The PDK used here is IHP SG13G2 with a modified .lib file: the timing, capacitance and power values were changed, while the .lef, .gds and wire RC files are unchanged. All results below are for the modified .lib, and differ from what the original PDK gives.

### src/rtl/pipelined_cla_addsub.sv
// Pipelined carry-lookahead adder/subtractor built from 4-bit lookahead groups.
// Optional output clamping on signed overflow is enabled by defining CLA_SATURATE_EN.
module pipelined_cla_addsub #(
  parameter int WIDTH  = 16,
  parameter int STAGES = 2
) (
  input  logic             clk,
  input  logic             rst,
  input  logic             in_valid,
  output logic             in_ready,
  input  logic [WIDTH-1:0] a,
  input  logic [WIDTH-1:0] b,
  input  logic             cin,
  input  logic             sub,
  output logic             out_valid,
  input  logic             out_ready,
  output logic [WIDTH-1:0] sum,
  output logic             cout,
  output logic             ovf
);

  localparam int GROUPS = WIDTH / 4;
  localparam int BASE   = GROUPS / STAGES;
  localparam int EXTRA  = GROUPS % STAGES;
  localparam int LAST   = STAGES - 1;

  // First group handled by stage s; lower stages absorb the remainder groups.
  function automatic int grp_lo(input int s);
    return s * BASE + ((s < EXTRA) ? s : EXTRA);
  endfunction

  // 4-bit lookahead group: returns {carry_out, sum[3:0]}.
  function automatic logic [4:0] cla4(input logic [3:0] x, input logic [3:0] y, input logic ci);
    logic [3:0] g, p;
    logic [4:0] c;
    g    = x & y;
    p    = x ^ y;
    c[0] = ci;
    c[1] = g[0] | (p[0] & ci);
    c[2] = g[1] | (p[1] & g[0]) | (p[1] & p[0] & ci);
    c[3] = g[2] | (p[2] & g[1]) | (p[2] & p[1] & g[0]) | (p[2] & p[1] & p[0] & ci);
    c[4] = g[3] | (p[3] & g[2]) | (p[3] & p[2] & g[1]) | (p[3] & p[2] & p[1] & g[0])
         | (p[3] & p[2] & p[1] & p[0] & ci);
    return {c[4], p ^ c[3:0]};
  endfunction

`ifdef CLA_SATURATE_EN
  function automatic logic [WIDTH-1:0] saturate(input logic [WIDTH-1:0] s, input logic o,
                                                input logic a_msb);
    if (o) return a_msb ? {1'b1, {(WIDTH-1){1'b0}}} : {1'b0, {(WIDTH-1){1'b1}}};
    return s;
  endfunction
`endif

  logic [WIDTH-1:0] a_p   [STAGES];
  logic [WIDTH-1:0] b_p   [STAGES];
  logic [WIDTH-1:0] sum_p [STAGES];
  logic             c_p   [STAGES];
  logic             vld_p [STAGES];
  logic             ovf_p;

  logic [WIDTH-1:0] src_a  [STAGES];
  logic [WIDTH-1:0] src_b  [STAGES];
  logic [WIDTH-1:0] src_s  [STAGES];
  logic             src_c  [STAGES];
  logic [WIDTH-1:0] nx_sum [STAGES];
  logic             nx_c   [STAGES];
  logic [WIDTH-1:0] fin_sum;
  logic             nx_ovf;
  logic [WIDTH-1:0] grp_s;
  logic [4:0]       grp_r;
  logic             grp_c;
  logic             advance;

  assign out_valid = vld_p[LAST];
  assign advance   = !out_valid || out_ready;
  assign in_ready  = advance;

  always_comb begin
    grp_s = '0;
    grp_r = '0;
    grp_c = 1'b0;
    // Stage 0 sees the port operands with B already inverted for subtract.
    src_a[0] = a;
    src_b[0] = sub ? ~b : b;
    src_s[0] = '0;
    src_c[0] = sub | cin;
    for (int s = 1; s < STAGES; s++) begin
      src_a[s] = a_p[s-1];
      src_b[s] = b_p[s-1];
      src_s[s] = sum_p[s-1];
      src_c[s] = c_p[s-1];
    end
    for (int s = 0; s < STAGES; s++) begin
      grp_c = src_c[s];
      grp_s = src_s[s];
      for (int g = 0; g < GROUPS; g++) begin
        if (g >= grp_lo(s) && g < grp_lo(s + 1)) begin
          grp_r = cla4(src_a[s][4*g +: 4], src_b[s][4*g +: 4], grp_c);
          grp_s[4*g +: 4] = grp_r[3:0];
          grp_c = grp_r[4];
        end
      end
      nx_sum[s] = grp_s;
      nx_c[s]   = grp_c;
    end
    nx_ovf = (src_a[LAST][WIDTH-1] == src_b[LAST][WIDTH-1]) &&
             (nx_sum[LAST][WIDTH-1] != src_a[LAST][WIDTH-1]);
`ifdef CLA_SATURATE_EN
    fin_sum = saturate(nx_sum[LAST], nx_ovf, src_a[LAST][WIDTH-1]);
`else
    fin_sum = nx_sum[LAST];
`endif
  end

  // Stage registers: valid bits are reset, data just follows the global advance.
  always_ff @(posedge clk or posedge rst) begin
    if (rst) begin
      for (int s = 0; s < STAGES; s++) vld_p[s] <= 1'b0;
    end else if (advance) begin
      vld_p[0] <= in_valid;
      for (int s = 1; s < STAGES; s++) vld_p[s] <= vld_p[s-1];
    end
  end

  always_ff @(posedge clk) begin
    if (advance) begin
      for (int s = 0; s < STAGES; s++) begin
        a_p[s]   <= src_a[s];
        b_p[s]   <= src_b[s];
        c_p[s]   <= nx_c[s];
        sum_p[s] <= (s == LAST) ? fin_sum : nx_sum[s];
      end
      ovf_p <= nx_ovf;
    end
  end

  // Outputs read as zero whenever nothing valid is presented, including during reset.
  assign sum  = out_valid ? sum_p[LAST] : '0;
  assign cout = out_valid & c_p[LAST];
  assign ovf  = out_valid & ovf_p;

endmodule

### config.mk
export PLATFORM = ihp-sg13g2
export DESIGN_NAME = pipelined_cla_addsub
export DESIGN_NICKNAME = d
export VERILOG_FILES = /design/src/rtl/pipelined_cla_addsub.sv
export SDC_FILE = /design/constraint.sdc
export NUM_CORES = 1
export LEC_CHECK = 0
export ABC_CLOCK_PERIOD_IN_PS = 2700
export BUFFER_PORTS_ARGS = -buffer_cell sg13g2_buf_2
export CAP_MARGIN = 20
export CORE_ASPECT_RATIO = 2
export CORE_MARGIN = 22
export CORE_UTILIZATION = 50
export CTS_BUF_LIST = sg13g2_buf_16
export DETAILED_ROUTE_END_ITERATION = 7
export LIB_FILES = /design/modified/sg13g2_stdcell_typ_1p20V_25C.lib
export PLACE_DENSITY = 0.73
export SLEW_MARGIN = 20
export SYNTH_ARGS = -nofsm -noshare
export SYNTH_HDL_FRONTEND = slang
export SYNTH_SLANG_ARGS = --single-unit
### constraint.sdc
create_clock -name clk -period 2.7 [get_ports clk]
set_input_delay 0.27 -clock clk [delete_from_list [all_inputs] [get_ports clk]]
set_output_delay 0.27 -clock clk [all_outputs]
set_load 0.03 [all_outputs]
### ihp-sg13g2_excerpts/config.mk
# From ihp-sg13g2/config.mk (excerpt)
# The design's config.mk overrides what is set with ?=.
export DONT_USE_CELLS += \
sg13g2_lgcp_1 \
sg13g2_sighold \
sg13g2_slgcp_1 \
sg13g2_dfrbp_2
export MIN_ROUTING_LAYER    ?= Metal2
export MAX_ROUTING_LAYER    ?= Metal5
### ihp-sg13g2_excerpts/tech.lef
# From ihp-sg13g2/lef/sg13g2_tech.lef (excerpt)
LAYER Metal2
  TYPE ROUTING ;
  DIRECTION VERTICAL ;
  PITCH 0.48 ;
  WIDTH 0.20 ;
END Metal2
LAYER Metal3
  TYPE ROUTING ;
  DIRECTION HORIZONTAL ;
  PITCH 0.42 ;
  WIDTH 0.20 ;
END Metal3
LAYER Metal4
  TYPE ROUTING ;
  DIRECTION VERTICAL ;
  PITCH 0.48 ;
  WIDTH 0.20 ;
END Metal4
LAYER Metal5
  TYPE ROUTING ;
  DIRECTION HORIZONTAL ;
  PITCH 0.42 ;
  WIDTH 0.20 ;
END Metal5
# From ihp-sg13g2/lef/sg13g2_stdcell.lef (excerpt)
SITE CoreSite
  CLASS CORE ;
  SIZE 0.48 BY 3.78 ;
END CoreSite
### ihp-sg13g2_excerpts/setRC.tcl
# From ihp-sg13g2/setRC.tcl (excerpt)
# Resistance in kohm and capacitance in pF, per um of wire. Final timing uses extracted values instead.
set_layer_rc -layer Metal2 -resistance 2.53519E-03 -capacitance 1.69121E-04
set_layer_rc -layer Metal3 -resistance 1.54329E-03 -capacitance 1.82832E-04
set_layer_rc -layer Metal4 -resistance 6.31424E-04 -capacitance 1.66454E-04
set_layer_rc -layer Metal5 -resistance 6.84051E-04 -capacitance 8.57431E-05
set_wire_rc -signal -resistance 2.07259E-03 -capacitance 1.73072E-04
set_wire_rc -clock -resistance 2.48603E-03 -capacitance 1.44812E-04
### ihp-sg13g2_excerpts/modified/cells.lib
/* modified .lib (not the original values) */
/* An excerpt, not the whole library; the values are the modified ones that the flow read. Cells:
   for some kinds of gate, the type with the most total area after synthesis (run 1). It also covers
   part of the worst setup path after synthesis (run 1). Some of that path's arcs have their delay
   table, with only the index points near the path's slews and loads. Where several tables fit an
   arc's edges, the slowest sets its delay; tables that set no delay on this path are left out. The
   other tables are samples, cut to their first index points. Other cells, attributes and tables are
   omitted. */
/* /design/modified/sg13g2_stdcell_typ_1p20V_25C.lib (modified) */
library (sg13g2_stdcell_typ_1p20V_25C) {
  delay_model : table_lookup;
  capacitive_load_unit (1,pf);
  leakage_power_unit : "1pW";
  time_unit : "1ns";
  voltage_unit : "1V";
  nom_voltage : 1.2;
  power_lut_template (POWER_7x7ds1) {
    variable_1 : input_transition_time;
    variable_2 : total_output_net_capacitance;
  }
  lu_table_template (TIMING_DELAY_7x7ds1) {
    variable_1 : input_net_transition;
    variable_2 : total_output_net_capacitance;
  }
  power_lut_template (passive_POWER_7x1ds1) {
    variable_1 : input_transition_time;
  }
  cell (sg13g2_a21oi_1) {
    area : 9.072;
    cell_leakage_power : 83.5682;
    pin (Y) {
      direction : "output";
      function : "!((A1*A2)+B1)";
      timing () {
        related_pin : "A1";
        timing_sense : negative_unate;
        timing_type : combinational;
        cell_rise (TIMING_DELAY_7x7ds1) {
          index_1 ("0.0186, 0.0966, 0.174");
          index_2 ("0.001, 0.0234");
          values ( \
            "0.0942895, 0.359193", \
            "0.146022, 0.424436", \
            "0.174341, 0.479289" \
          );
        }
      }
    }
    pin (A1) {
      direction : "input";
      capacitance : 0.00316462;
    }
    pin (A2) {
      direction : "input";
      capacitance : 0.00320196;
    }
    pin (B1) {
      direction : "input";
      capacitance : 0.0030222;
    }
  }
  cell (sg13g2_and2_1) {
    area : 9.072;
    cell_leakage_power : 143.114;
    pin (X) {
      direction : "output";
      function : "(A*B)";
      timing () {
        related_pin : "A";
        timing_sense : positive_unate;
        timing_type : combinational;
        cell_rise (TIMING_DELAY_7x7ds1) {
          index_1 ("0.0186, 0.0966");
          index_2 ("0.001, 0.0234");
          values ( \
            "0.112706, 0.229639", \
            "0.167428, 0.286017" \
          );
        }
      }
    }
    pin (A) {
      direction : "input";
      capacitance : 0.00213575;
    }
    pin (B) {
      direction : "input";
      capacitance : 0.00213034;
    }
  }
  cell (sg13g2_buf_1) {
    area : 7.2576;
    cell_leakage_power : 109.214;
    pin (X) {
      direction : "output";
      function : "A";
      timing () {
        related_pin : "A";
        timing_sense : positive_unate;
        timing_type : combinational;
        cell_rise (TIMING_DELAY_7x7ds1) {
          index_1 ("0.0966, 0.174, 0.3294");
          index_2 ("0.001, 0.0234");
          values ( \
            "0.166778, 0.299948", \
            "0.208614, 0.343266", \
            "0.267145, 0.407435" \
          );
        }
      }
    }
    pin (A) {
      direction : "input";
      capacitance : 0.00212759;
    }
  }
  cell (sg13g2_dfrbpq_1) {
    area : 48.9888;
    cell_leakage_power : 622.83;
    pin (Q) {
      direction : "output";
      function : "IQ";
      timing () {
        related_pin : "CLK";
        timing_sense : non_unate;
        timing_type : rising_edge;
        cell_rise (TIMING_DELAY_7x7ds1) {
          index_1 ("0.0186, 0.0966");
          index_2 ("0.0234, 0.039, 0.0648");
          values ( \
            "0.361136, 0.431741, 0.548889", \
            "0.423314, 0.494108, 0.610673" \
          );
        }
      }
    }
    pin (CLK) {
      direction : "input";
      capacitance : 0.00288047;
      internal_power () {
        rise_power (passive_POWER_7x1ds1) {
          index_1 ("0.0186, 0.0966");
          values ( \
            "0.0128143, 0.0123662" \
          );
        }
      }
    }
    pin (D) {
      direction : "input";
      capacitance : 0.0014764;
    }
    pin (RESET_B) {
      direction : "input";
      capacitance : 0.00529013;
    }
    ff (IQ,IQN) {
      clear : "RESET_B'";
      clocked_on : "CLK";
      next_state : "D";
    }
  }
  cell (sg13g2_inv_1) {
    area : 5.4432;
    cell_leakage_power : 44.7323;
    pin (Y) {
      direction : "output";
      function : "!(A)";
    }
    pin (A) {
      direction : "input";
      capacitance : 0.0026954;
    }
  }
  cell (sg13g2_inv_2) {
    area : 7.2576;
    pin (Y) {
      direction : "output";
      function : "!(A)";
      timing () {
        related_pin : "A";
        timing_sense : negative_unate;
        timing_type : combinational;
        cell_fall (TIMING_DELAY_7x7ds1) {
          index_1 ("0.0186, 0.0966, 0.174");
          index_2 ("0.001, 0.0468");
          values ( \
            "0.0327023, 0.13545", \
            "0.0646722, 0.221601", \
            "0.0811986, 0.285749" \
          );
        }
      }
    }
    pin (A) {
      direction : "input";
      capacitance : 0.00533439;
    }
  }
  cell (sg13g2_mux2_1) {
    area : 18.144;
    cell_leakage_power : 224.168;
    pin (X) {
      direction : "output";
      function : "(!S*A0)+(S*A1)";
      timing () {
        related_pin : "S";
        timing_sense : positive_unate;
        timing_type : combinational;
        when : "(!A0 * A1)";
        cell_fall (TIMING_DELAY_7x7ds1) {
          index_1 ("0.174, 0.3294, 0.6408");
          index_2 ("0.001, 0.0234");
          values ( \
            "0.173543, 0.246384", \
            "0.209975, 0.286467", \
            "0.261676, 0.345221" \
          );
        }
      }
    }
    pin (A0) {
      direction : "input";
      capacitance : 0.00264152;
    }
    pin (A1) {
      direction : "input";
      capacitance : 0.00274038;
    }
    pin (S) {
      direction : "input";
      capacitance : 0.00479779;
    }
  }
  cell (sg13g2_nand2_1) {
    area : 7.2576;
    cell_leakage_power : 75.5584;
    pin (Y) {
      direction : "output";
      function : "!(A*B)";
      timing () {
        related_pin : "A";
        timing_sense : negative_unate;
        timing_type : combinational;
        cell_rise (TIMING_DELAY_7x7ds1) {
          index_1 ("0.0186, 0.0966, 0.174");
          index_2 ("0.001, 0.0234, 0.039");
          values ( \
            "0.0281703, 0.107707, 0.161319", \
            "0.0541949, 0.160596, 0.216121", \
            "0.0671823, 0.202502, 0.264658" \
          );
        }
      }
    }
    pin (A) {
      direction : "input";
      capacitance : 0.00216445;
    }
    pin (B) {
      direction : "input";
      capacitance : 0.00223359;
    }
  }
  cell (sg13g2_nor2_1) {
    area : 7.2576;
    cell_leakage_power : 67.9973;
    pin (Y) {
      direction : "output";
      function : "!(A+B)";
    }
    pin (A) {
      direction : "input";
      capacitance : 0.00273661;
    }
    pin (B) {
      direction : "input";
      capacitance : 0.00262715;
    }
  }
  cell (sg13g2_nor2b_1) {
    area : 9.072;
    pin (Y) {
      direction : "output";
      function : "!(A+!B_N)";
      timing () {
        related_pin : "B_N";
        timing_sense : positive_unate;
        timing_type : combinational;
        cell_rise (TIMING_DELAY_7x7ds1) {
          index_1 ("0.0966, 0.174, 0.3294");
          index_2 ("0.001, 0.0234, 0.039");
          values ( \
            "0.188718, 0.424203, 0.58543", \
            "0.22731, 0.46312, 0.624288", \
            "0.282211, 0.519445, 0.680989" \
          );
        }
      }
    }
    pin (A) {
      direction : "input";
      capacitance : 0.00263113;
    }
    pin (B_N) {
      direction : "input";
      capacitance : 0.00203934;
    }
  }
  cell (sg13g2_o21ai_1) {
    area : 9.072;
    cell_leakage_power : 135.505;
    pin (Y) {
      direction : "output";
      function : "!((A1+A2)*B1)";
      timing () {
        related_pin : "A1";
        timing_sense : negative_unate;
        timing_type : combinational;
        cell_rise (TIMING_DELAY_7x7ds1) {
          index_1 ("0.0186, 0.0966, 0.174");
          index_2 ("0.001, 0.0234, 0.039");
          values ( \
            "0.0755309, 0.252699, 0.374012", \
            "0.107744, 0.289316, 0.410949", \
            "0.128689, 0.320654, 0.442733" \
          );
        }
      }
      internal_power () {
        related_pin : "B1";
        rise_power (POWER_7x7ds1) {
          index_1 ("0.0186, 0.0966, 0.174");
          index_2 ("0.001, 0.0234, 0.039");
          values ( \
            "0.00169162, 0.0022046, 0.00219698", \
            "0.00153842, 0.00196884, 0.00200777", \
            "0.00168653, 0.00182435, 0.00196055" \
          );
        }
      }
    }
    pin (A1) {
      direction : "input";
      capacitance : 0.00256238;
    }
    pin (A2) {
      direction : "input";
      capacitance : 0.00253886;
    }
    pin (B1) {
      direction : "input";
      capacitance : 0.00243932;
    }
  }
  cell (sg13g2_or2_1) {
    area : 9.072;
    cell_leakage_power : 75.8307;
    pin (X) {
      direction : "output";
      function : "(A+B)";
      timing () {
        related_pin : "A";
        timing_sense : positive_unate;
        timing_type : combinational;
        cell_rise (TIMING_DELAY_7x7ds1) {
          index_1 ("0.0186, 0.0966");
          index_2 ("0.001, 0.0234, 0.039");
          values ( \
            "0.0749677, 0.162714, 0.220479", \
            "0.124395, 0.212837, 0.270674" \
          );
        }
      }
    }
    pin (A) {
      direction : "input";
      capacitance : 0.00212313;
    }
    pin (B) {
      direction : "input";
      capacitance : 0.00197552;
    }
  }
  cell (sg13g2_tiehi) {
    area : 7.2576;
    cell_leakage_power : 68.518;
    pin (L_HI) {
      direction : "output";
      function : "1";
    }
  }
  cell (sg13g2_xnor2_1) {
    area : 14.5152;
    cell_leakage_power : 126.599;
    pin (Y) {
      direction : "output";
      function : "!(A^B)";
      timing () {
        related_pin : "A";
        timing_sense : non_unate;
        timing_type : combinational;
        cell_rise (TIMING_DELAY_7x7ds1) {
          index_1 ("0.0186, 0.0966, 0.174");
          index_2 ("0.001, 0.0234");
          values ( \
            "0.111512, 0.382151", \
            "0.167972, 0.448095", \
            "0.203047, 0.505052" \
          );
        }
      }
      internal_power () {
        related_pin : "B";
        rise_power (POWER_7x7ds1) {
          index_1 ("0.0186, 0.0966, 0.174");
          index_2 ("0.001, 0.0234, 0.039");
          values ( \
            "0.00556826, 0.00554512, 0.00541879", \
            "0.00533223, 0.00544258, 0.00541577", \
            "0.00533613, 0.00545234, 0.00541385" \
          );
        }
      }
    }
    pin (A) {
      direction : "input";
      capacitance : 0.00500339;
    }
    pin (B) {
      direction : "input";
      capacitance : 0.0045286;
    }
  }
}
Results with the modified .lib:
Yosys cells after proc, flatten, opt, wreduce, memory -nomap -nowiden
Memory sizes are Yosys's and may differ from the RTL's.
Cells that the tools add are included.

operators by class
  add/subtract/negate cells = 0
  $mul = 0
  div/mod/pow operators = 0
  order comparisons = 0
  equality and inequality tests = 2
  shift operators = 0
  mux-type cells = 4
  bitwise operators = 120
  reduce and logical (&&, ||, !) cells = 3

operators with widths
  cell               count
  $and 1x1->1        66
  $or 1x1->1         41
  $mux 16            2
  $xor 4x4->4        8
  $and 4x4->4        4
  $not 16->16        1
  $mux 1             2
  $eq 1x1->1         1
  $logic_and 1x1->1  1
  $logic_not 1->1    1
  $logic_or 1x1->1   1
  $ne 1x1->1         1

word-level totals
  register bits after elaboration = 3
  bits in latches = 0
  memory bits (writable) = 98
  ROM bits = 0
  bits of input ports = 38
  output and inout bits = 20
  memories = 4

memory list
  memory  words  bits a word  rd ports  clocked after Yosys merged registers in  wr ports  line  text
  a_p     2      16           1         0                                        2         55    logic [WIDTH-1:0] a_p [STAGES];
  b_p     2      16           1         0                                        2         56    logic [WIDTH-1:0] b_p [STAGES];
  sum_p   2      16           2         0                                        2         57    logic [WIDTH-1:0] sum_p [STAGES];
  c_p     2      1            2         0                                        2         58    logic c_p [STAGES];

Depth between registers and ports, before layout
Gate-level depths: netlist (run 1).
An unclocked memory read counts as a cell.

  depth in word-level cells = 12
  depth in mapped cells = 8

Worst setup path after synthesis (run 1)
Ideal clock, no wire load.

  kind = register -> register
  start = reg vld_p, in the netlist out_valid
  end = mem sum_p[1][7], in the netlist sum_p[0][23]
  setup time = 202 ps
  arrival time = 2,242 ps
  required time = 2,498 ps
  slack = 256 ps
  cell stages (with the launch flop) = 8
  path through = dfrbpq_1 -> buf_1 -> nor2b_1 -> buf_2 -> inv_2 -> buf_2 -> buf_1 -> mux2_1

RTL lines
  element             line  text
  start: declaration  59    logic vld_p [STAGES];
  end: declaration    57

Cells and area after synthesis (run 1), for the excerpt's cell types
cells by type
  cell type         count  total area (um^2)
  dfrbpq_1          45     2,204.5
  xnor2_1           27     391.9
  o21ai_1           42     381.0
  nand2_1           38     275.8
  mux2_1            15     272.2
  and2_1            24     217.7
  nor2_1            24     174.2
  a21oi_1           17     154.2
  buf_1             10     72.6
  inv_1             12     65.3
  nor2b_1           4      36.3
  or2_1             3      27.2
  inv_2             2      14.5
  tiehi             1      7.3
  other types (19)  82     995.8
  total             346    5,290.5

Slew, load and delay along the worst setup path after synthesis (run 1)
Ideal clock, no wire load.

start of the path
  kind = register -> register
  clock arrival at the launching flip-flop = 0.0000 ns

arcs
  cell type  arc       edges         input slew (ns)  fanout  load (pF)  arc delay (ns)  output arrival (ns)
  dfrbpq_1   CLK -> Q  rise -> rise  0.0000           2       0.0322     0.3859          0.3859
  buf_1      A -> X    rise -> rise  0.2252           10      0.0213     0.3518          0.7376
  nor2b_1    B_N -> Y  rise -> rise  0.1962           1       0.0025     0.2510          0.9886
  buf_2      A -> X    rise -> rise  0.0755           7       0.0206     0.2285          1.2171
  inv_2      A -> Y    rise -> fall  0.1099           8       0.0172     0.1258          1.3429
  buf_2      A -> X    fall -> fall  0.0896           10      0.0239     0.2520          1.5950
  buf_1      A -> X    fall -> fall  0.1013           10      0.0553     0.4315          2.0265
  mux2_1     S -> X    fall -> fall  0.3528           1       0.0015     0.2155          2.2420

at the end point
  arrival time = 2.2420 ns
  required time = 2.4981 ns
  slack = 0.2561 ns

Results with the modified .lib:
==> impl_metrics.toml, run 1 <==
[clock_network]
clock_latency_ns = 0.36
tritoncts = "built"
clockBufferDepth = 2
cts.sinks = 45
htree_levels = 3
cts_setup_buffers = 0
numCtsBuffers = 9
cts_root_buffer = "buf_16"
path_clk_slew_ns = 0.05

[logic_synthesis]
ys_types = 33
netlist_area_sq_um = 5290
ys.flop_type = "dfrbpq_1"
synth_warnings = 1
synth_cells = 346
synth_most_common_cell = "dfrbpq_1"
synth_common_cells = "45 x dfrbpq_1, 42 x o21ai_1, 38 x nand2_1"
synth.top_cell.area_share = 0.417
yosysTopAreaCell = "dfrbpq_1"
ys_ff_latch = 45
synthTopCellsByArea = "dfrbpq_1 42%, xnor2_1 7.4%, o21ai_1 7.2%"
yosysSeqAreaShare = 0.417
avgSynthCellArea_sq_um = 15.3

[layout]
antennaDiodeCount = 0
final_cell_area_sq_um = 6740
n_fill_cell = 554
area_growth_pct = 27.4
nets = 518
drive_gt1_frac = 0.164

[critical_path]
cp_slowest_cell = "a221oi_1"
cp.required_ns = 2.79
max_stage_delay_ns = 0.47
cp.arrival_ns = 2.57
cp_num_buf_inv = 2
crit_path_start_kind = "primary input"
cp_max_fo = 8
end_kind = "flop"
cp_top_family = "simple AND/OR/NAND/NOR gates"
critPathKind = "primary input to flop"
cp_cell_sequence = "buf_2 -> buf_1 -> nor2_1 -> a22oi_1 -> nand4_1 -> mux2_2 -> a221oi_1 -> nor4_1 -> nor4_2"

[sta]
max_slew.worst_pin.slew_ns = 0.475
fin_crit_ns = 2.48
drv_fanout = 0
setup_viol = 0
slew_headroom = 0.810
finalCritPeriodShare = 0.917
timing.hold.ws_ns = 0.163
rsz0062_at_grt = "no"
fmaxAchievable_mhz = 404
hold_violations = 0
maxSlewViolCount = 0
fin_worst_skew_ns = 0.00411

[global_routing]
grt_overflow_total = 0
grt_use_total = 0.0664
grt_antenna_before_repair = 0
grt_pass1_vias = 2567
grt_pass1_wl_um = 16300
grt_max_degree = 9

[floorplan]
die_w_um = 117
tapCellCount = 0
die_area_sq_um = 22100
row_count = 38
pin_count = 58
core_sq_um = 10400
start_util = 0.508
die_h_um = 189

[route]
routedWlPerCell_um = 21.3
postRouteAntennaNets = 0
num_vias = 2663
drcViolationCount = 0
routed_via_density = 5.54
firstDrtPassIters = 4
drt_iter0_drc = 112
routed_wl_um = 10300

[placed_design]
gp_congestion = 0.508
dpl_cell_area_sq_um = 6300
place.detailed.hpwl_um = 8390
io_buffers = 57

[power]
peakVddDrop_uv = 2850
p_leak_uw = 0.301
p_per_area_nw_per_um2 = 389

[hold_path]
hold_class = "primary input to flop"

[job]
drv_cap = 0

[status]
status = "complete, no violations"
-- per-stage QoR --
step | setup TNS (ns) | std cells | setup slack (ns) | utilization | power (uW)
after floorplan | 0 | 388 | 0.256 | - | 1750
after global placement | 0 | 469 | 0.0326 | 0.605 | 1930
after detailed placement | -0.208 | 469 | -0.126 | 0.605 | 1940
after CTS | 0 | 481 | 0.000225 | 0.646 | 2640
after global routing | 0 | 481 | 0.0158 | 0.647 | 2740
final | 0 | 481 | 0.224 | 0.647 | 2620
-- repair_timing --
action	CTS	global route
hold buffers	0	0
setup endpoints to repair	0	6
resized for setup	0	3
-- logic make-up after synthesis --
kind of cell           after synthesis  synth area share
multiplexers                        16            0.0552
AO/OA/AOI/OAI                       80             0.152
flip-flops                          45             0.417
XOR/XNOR                            40             0.110
AND/OR/NAND/NOR                    134             0.223
buffers and inverters               30            0.0418
other                                1           0.00137
-- where the power goes --
part	total, uW	switching (uW)	internal (uW)
Combinational	564	311	254
Sequential	1360	66.8	1300
Clock	697	198	498
-- sequential cells by signal, summed over array words and instances (netlist names) --
register / cells
b_p: 8
a_p: 8
ovf_p: 1
vld_p: 1
out_valid: 1
sum_p: 24
c_p: 2
-- worst register-to-register path: stages (launching register included) --
cell,delay [ns]
dfrbpq_1,0.31
buf_1,0.26
a22oi_1,0.23
nand2b_1,0.13
a21oi_2,0.20
nor3_1,0.31
a21oi_1,0.22
xnor2_1,0.30
a21oi_1,0.20
-- metal layers --
layer,global-route usage,wire [um],part of all wire
Metal5,0,6,0.00058
Metal4,0.00238,410,0.040
Metal3,0.0808,3570,0.35
Metal2,0.199,6280,0.61
-- final timing paths --
| check | slack (ns) | endpoint | depth (start not counted) | from |
|---|---|---|---|---|
| worst min-delay path | 0.16 | a_p[0][10] | 3 | a[10] |
| worst max-delay path | 0.22 | sum_p[0][7] | 9 | b[1] |
| worst max register to register | 0.32 | sum_p[0][29] | 8 | b_p[0][9] |
| worst min register to register | 0.44 | sum_p[0][25] | 2 | sum_p[0][25] |
| max in group asynchronous | 2.32 | out_valid | 2 | rst |
| min in group asynchronous | 0.34 | vld_p[1] | 2 | rst |
-- cell type report --
cell class	count	area, sq um	share of cell area
multi-input combinational	270	2870	0.426
sequential	45	2200	0.327
timing repair buffer	97	846	0.125
clock buffer	9	408	0.0606
tie	43	312	0.0463
inverter	14	79.8	0.0118
clock inverter	3	16.3	0.00242
-- cells in the final DEF (no fill, tap or decap), types with 3 or more instances in the layout --
cell type / Yosys / final
and2_1: 24 / 24
a22oi_1: 7 / 7
nor2_1: 24 / 24
o21ai_1: 42 / 42
nand4_1: 7 / 7
xnor2_1: 27 / 27
a21o_1: 5 / 5
nand3_1: 7 / 7
tiehi: 1 / 43
and3_1: 4 / 4
or2_1: 3 / 3
nor3_1: 8 / 7
mux2_1: 15 / 15
buf_2: 5 / 60
xor2_1: 13 / 13
buf_16: 0 / 9
a21oi_1: 17 / 16
inv_1: 12 / 15
a221oi_1: 9 / 9
buf_1: 10 / 35
nand2b_1: 5 / 5
nor2b_1: 4 / 3
dfrbpq_1: 45 / 45
nand2_1: 38 / 38
Note: power is estimated with default switching activity, not from simulation.
==> run 2, diff against run 1 <==
BUFFER_PORTS_ARGS = -buffer_cell sg13g2_buf_4   (was -buffer_cell sg13g2_buf_2)
Results with the modified .lib:
==> run 2 against run 1 <==
  * Critical path depth decreased by 1
  * Sequential cell count stayed put
  * Power increased by 1.8%
  * Critical path type is now flop to flop
  * Critical endpoint is now sum_p[0][31]
  * Largest cell class unchanged
==> impl_metrics.toml, run 2 (synthesis results as in run 1) <==
[placed_design]
place.detailed.hpwl_um = 8270
io_buffers = 57
gp_congestion = 0.508
place_ws_ns = 0.126

[power]
p_leak_uw = 0.282
total_power_uw = 2670
peakVddDrop_uv = 3590
p_per_area_nw_per_um2 = 381

[critical_path]
r2r_cells = 8
end_kind = "flop"
cp.arrival_ns = 2.62
rr_endpoint = "sum_p[0][31]"
r2r_slack_ns = 0.18
cp.required_ns = 2.80
rr_startpoint = "b_p[0][8]"
critPathKind = "flop to flop"
crit_path_start_kind = "flop"
cp_max_fo = 6

[layout]
drive_gt1_frac = 0.161
top_register = "sum_p"
top_regs = "sum_p x24, a_p x8, b_p x8"
multi_input_area_sq_um = 2860
mostFrequentLayoutCells = "57 x buf_4, 45 x dfrbpq_1, 43 x tiehi"
final_core_util = 0.673
final_common_cell = "buf_4"
n_fill_cell = 551
area_growth_pct = 32.5
antennaDiodeCount = 0
largest_register_ffs = 24
register_area_sq_um = 2200
nets = 516

[sta]
setup_viol = 0
setup_slack_ns = 0.178
fin_worst_skew_ns = 0.00257
maxSlewViolCount = 0
fin_crit_ns = 2.52
finalCritPeriodShare = 0.934
drv_fanout = 0
slew_headroom = 0.830
max_slew.worst_pin.slew_ns = 0.426
hold_violations = 0
rsz0062_at_grt = "yes"
fmaxAchievable_mhz = 396

[status]
status = "complete, no violations"

[global_routing]
grt_overflow_total = 0
grt_pass1_vias = 2533
grt_max_degree = 9
grt_use_total = 0.0643
grt_pass1_wl_um = 15900
grt_antenna_before_repair = 0

[clock_network]
cts_setup_buffers = 0
ctsHoldBuffers = 0
numCtsBuffers = 9
htree_levels = 3
path_clk_slew_ns = 0.05
post_cts_resized = 0
tritoncts = "built"
clockBufferDepth = 2
cts_root_buffer = "buf_16"
cts.sinks = 45
clock_latency_ns = 0.36

[hold_path]
min_path_cells = 3
hold_end = "a_p[0][10]"
hold_class = "primary input to flop"
hp-start = "a[10]"

[route]
routedWlPerCell_um = 20.7
dr_wl_metal4_um = 265
wl_metal3_um = 3540
num_vias = 2615
drt-metal2-wl_um = 6100
drcViolationCount = 0
postRouteAntennaNets = 0
drt_iter0_drc = 134
routed_via_density = 5.46
firstDrtPassIters = 4
routed_wl_um = 9910

[floorplan]
pin_count = 58
row_count = 38
core_sq_um = 10400
start_util = 0.508
die_h_um = 189
tapCellCount = 0
die_area_sq_um = 22100
die_w_um = 117

[job]
drv_cap = 0
run 2: worst max-delay path, cell delays in order, from the launching register on:
cell	delay, ns
dfrbpq_1	0.34
a21oi_1	0.17
nor3_1	0.43
buf_1	0.33
o21ai_1	0.10
o21ai_1	0.10
a21o_2	0.38
and4_1	0.31
a221oi_1	0.09
run 2: how the worst max path moves through the flow:
stage	from	cells past startpoint	slack, ns	end
floorplan	out_valid	7	0.26	sum_p[0][23]
global placement	b[1]	8	0.17	sum_p[0][7]
detailed placement	b[1]	8	0.13	sum_p[0][7]
CTS	b_p[0][8]	8	0.23	sum_p[0][31]
global route	b_p[0][8]	8	-0.08	sum_p[0][31]
finish	b_p[0][8]	8	0.18	sum_p[0][31]
run 2: cell type report:
cell class / instances / area share
Clock buffer: 9 / 0.0582
Timing Repair Buffer: 95 / 0.160
Clock inverter: 3 / 0.00233
Multi-Input combinational cell: 270 / 0.409
Tie cell: 43 / 0.0445
Sequential cell: 45 / 0.314
Inverter: 14 / 0.0114
run 2: per-stage QoR:
stage	TNS, ns	cells	instance area [sq um]	hold slack (ns)
2_1_floorplan	0	388	5600	0.398
3_3_place_gp	0	467	6580	0.413
3_5_place_dp	0	467	6580	0.418
4_1_cts	0	479	7000	0.150
5_1_grt	-0.101	479	7010	0.160
6_report	0	479	7010	0.166
run 2: routing by layer:
layer   global-route usage  up-vias  part of all wire
Metal3              0.0810       49              0.36
Metal5                   0        -                 0
Metal1                   -     1458                 -
Metal2               0.189     1108              0.62
Metal4             0.00195        0             0.027
run 2: power by group:
part	internal (uW)	switching, uW
sequential	1300	64.1
clock	498	198
combinational	303	311
==> run 3, diff against run 2 <==
ABC_CLOCK_PERIOD_IN_PS = 2500   (was 2700)
clock period = 2.5 ns   (was 2.7 ns; I/O delays follow)
Results with the modified .lib:
==> run 3 against run 2 <==
  * Register-to-register slack worse by 0.05 ns
  * Power up 8.7%
  * Sequential power up 8%
  * Cell area up 1.3%
  * Die area unchanged
  * Final cell count up 1.9%
  * Global-route usage up 0.28 points
  * Combinational power up 10%
  * Clock-buffer cell count unchanged
  * Critical path type unchanged
==> impl_metrics.toml, run 3 (synthesis results as in run 1) <==
[status]
status = "complete, no violations"

[floorplan]
die_area_sq_um = 22100
tapCellCount = 0
row_count = 38
start_util = 0.508
core_sq_um = 10400
die_w_um = 117
die_h_um = 189
pin_count = 58

[route]
postRouteAntennaNets = 0
firstDrtPassIters = 4
drcViolationCount = 0
routed_wl_um = 10200
routed_via_density = 5.46
num_vias = 2666
routedWlPerCell_um = 20.9
drt_iter0_drc = 150

[clock_network]
htree_levels = 3
clockBufferDepth = 2
numCtsBuffers = 9
cts.sinks = 45
path_clk_slew_ns = 0.05
clock_latency_ns = 0.36
tritoncts = "built"
cts_setup_buffers = 0
cts_root_buffer = "buf_16"

[sta]
hold_violations = 0
setup_viol = 0
slew_headroom = 0.832
timing.hold.ws_ns = 0.138
rsz0062_at_grt = "yes"
fin_crit_ns = 2.38
fmaxAchievable_mhz = 421
maxSlewViolCount = 0
drv_fanout = 0
finalCritPeriodShare = 0.951
tns_ns = 0
fin_worst_skew_ns = 0.00382
max_slew.worst_pin.slew_ns = 0.421

[global_routing]
top_usage_layer = "Metal2"
grt_overflow_total = 0
grt_use_metal2 = 0.201
grt_util_metal3 = 0.0816
grt_max_degree = 9
grt_pass1_vias = 2693
grt_antenna_before_repair = 0
grt_use_total = 0.0671
metal4_usage = 0.00217
grt_pass1_wl_um = 16500

[critical_path]
cp_top_family = "compound AO/OA/AOI/OAI gates"
max_stage_delay_ns = 0.39
cp_slowest_cell = "a21o_1"
critPathLaunch = "b_p[0][8]"
critPathKind = "flop to flop"
rr_startpoint = "b_p[0][8]"
end_kind = "flop"
path_common_cell = "o21ai_1"
cp.arrival_ns = 2.48
cp.required_ns = 2.60
cp_cell_sequence = "a21oi_2 -> nor3_2 -> buf_1 -> o21ai_1 -> o21ai_1 -> a21o_1 -> and4_1 -> a221oi_1"
cp_max_fo = 5
cp_num_buf_inv = 1
crit_path_start_kind = "flop"

[power]
clock_power_share = 0.260
p_switching_uw = 630
seq_power_share = 0.507
p_sw_frac = 0.217
cell_internal_pwr_uw = 2270
p_per_area_nw_per_um2 = 409
comb_power_share = 0.233
total_power_uw = 2900
peakVddDrop_uv = 5610
p_leak_uw = 0.278

[layout]
area_growth_pct = 34.2
antennaDiodeCount = 0
final_core_util = 0.682
final_cells = 488
largest_register_ffs = 24
top_register = "sum_p"
final_common_cell = "buf_4"
nets = 525
mostFrequentLayoutCells = "57 x buf_4, 45 x dfrbpq_1, 43 x tiehi"
drive_gt1_frac = 0.168
top_regs = "sum_p x24, a_p x8, b_p x8"

[job]
drv_cap = 0

[placed_design]
io_buffers = 57
dp.cells = 476
place.detailed.hpwl_um = 8380
gp_congestion = 0.511

[hold_path]
hp-start = "a[12]"
hold_class = "primary input to flop"
-- run 3: cell types whose count changed in the layout (fill, tap and decap cells not counted) --
cell | before | now
nor3_2 | 0 | 2
a21o_2 | 1 | 0
a21oi_1 | 16 | 15
buf_1 | 34 | 40
nor3_1 | 8 | 6
buf_2 | 3 | 6
a21o_1 | 4 | 5
a21oi_2 | 1 | 2
-- run 3: final timing paths --
kind | to | slack [ns] | cells after the start
max | sum_p[0][31] | 0.12 | 8
min | a_p[0][12] | 0.14 | 3
max reg2reg | sum_p[0][31] | 0.12 | 8
min reg2reg | sum_p[0][26] | 0.43 | 2
max in group asynchronous | vld_p[1] | 2.15 | 2
min in group asynchronous | out_valid | 0.32 | 2
-- run 3: power groups by stage --
stage	Combinational, uW	Sequential [uW]	Clock, uW
6_report	678	1470	754
5_1_grt	749	1490	791
4_1_cts	682	1470	765
3_5_place_dp	676	1490	0
3_3_place_gp	661	1480	0
2_1_floorplan	420	1470	0
-- run 3: worst reg2reg max path: stages (launching register included) --
cell      delay, ns
dfrbpq_1       0.36
a21oi_2        0.18
nor3_2         0.29
buf_1          0.29
o21ai_1        0.08
o21ai_1        0.08
a21o_1         0.39
and4_1         0.34
a221oi_1       0.09
-- run 3: cell type report --
type	instances	area (sq um)
timing repair buffer	104	1200
fill	541	3310
tie	43	312
multi-input combinational	270	2880
clock buffer	9	408
sequential	45	2200
clock inverter	3	16.3
inverter	14	79.8
-- run 3: timing repair --
| action | 4_1_cts | 5_1_grt |
|---|---|---|
| hold buffers | 0 | 0 |
| endpoints found under the setup margin | 1 | 3 |
| pin swaps | 0 | 1 |
| gates cloned | 0 | 0 |
| resized for setup | 1 | 4 |
-- run 3: metrics by stage --
step                      area (sq um)  setup WS (ns)
after floorplan                   5600         0.0561
after global placement            6650        -0.0138
after detailed placement          6650        -0.0731
after CTS                         7080         0.0754
after global routing              7100        -0.0282
final                             7100          0.123
-- run 3: metal layers --
metal / vias to the layer above / wire length, um
Metal1: 1476 / -
Metal2: 1133 / 6200
Metal3: 57 / 3580
Metal4: 0 / 411
Metal5: - / 0
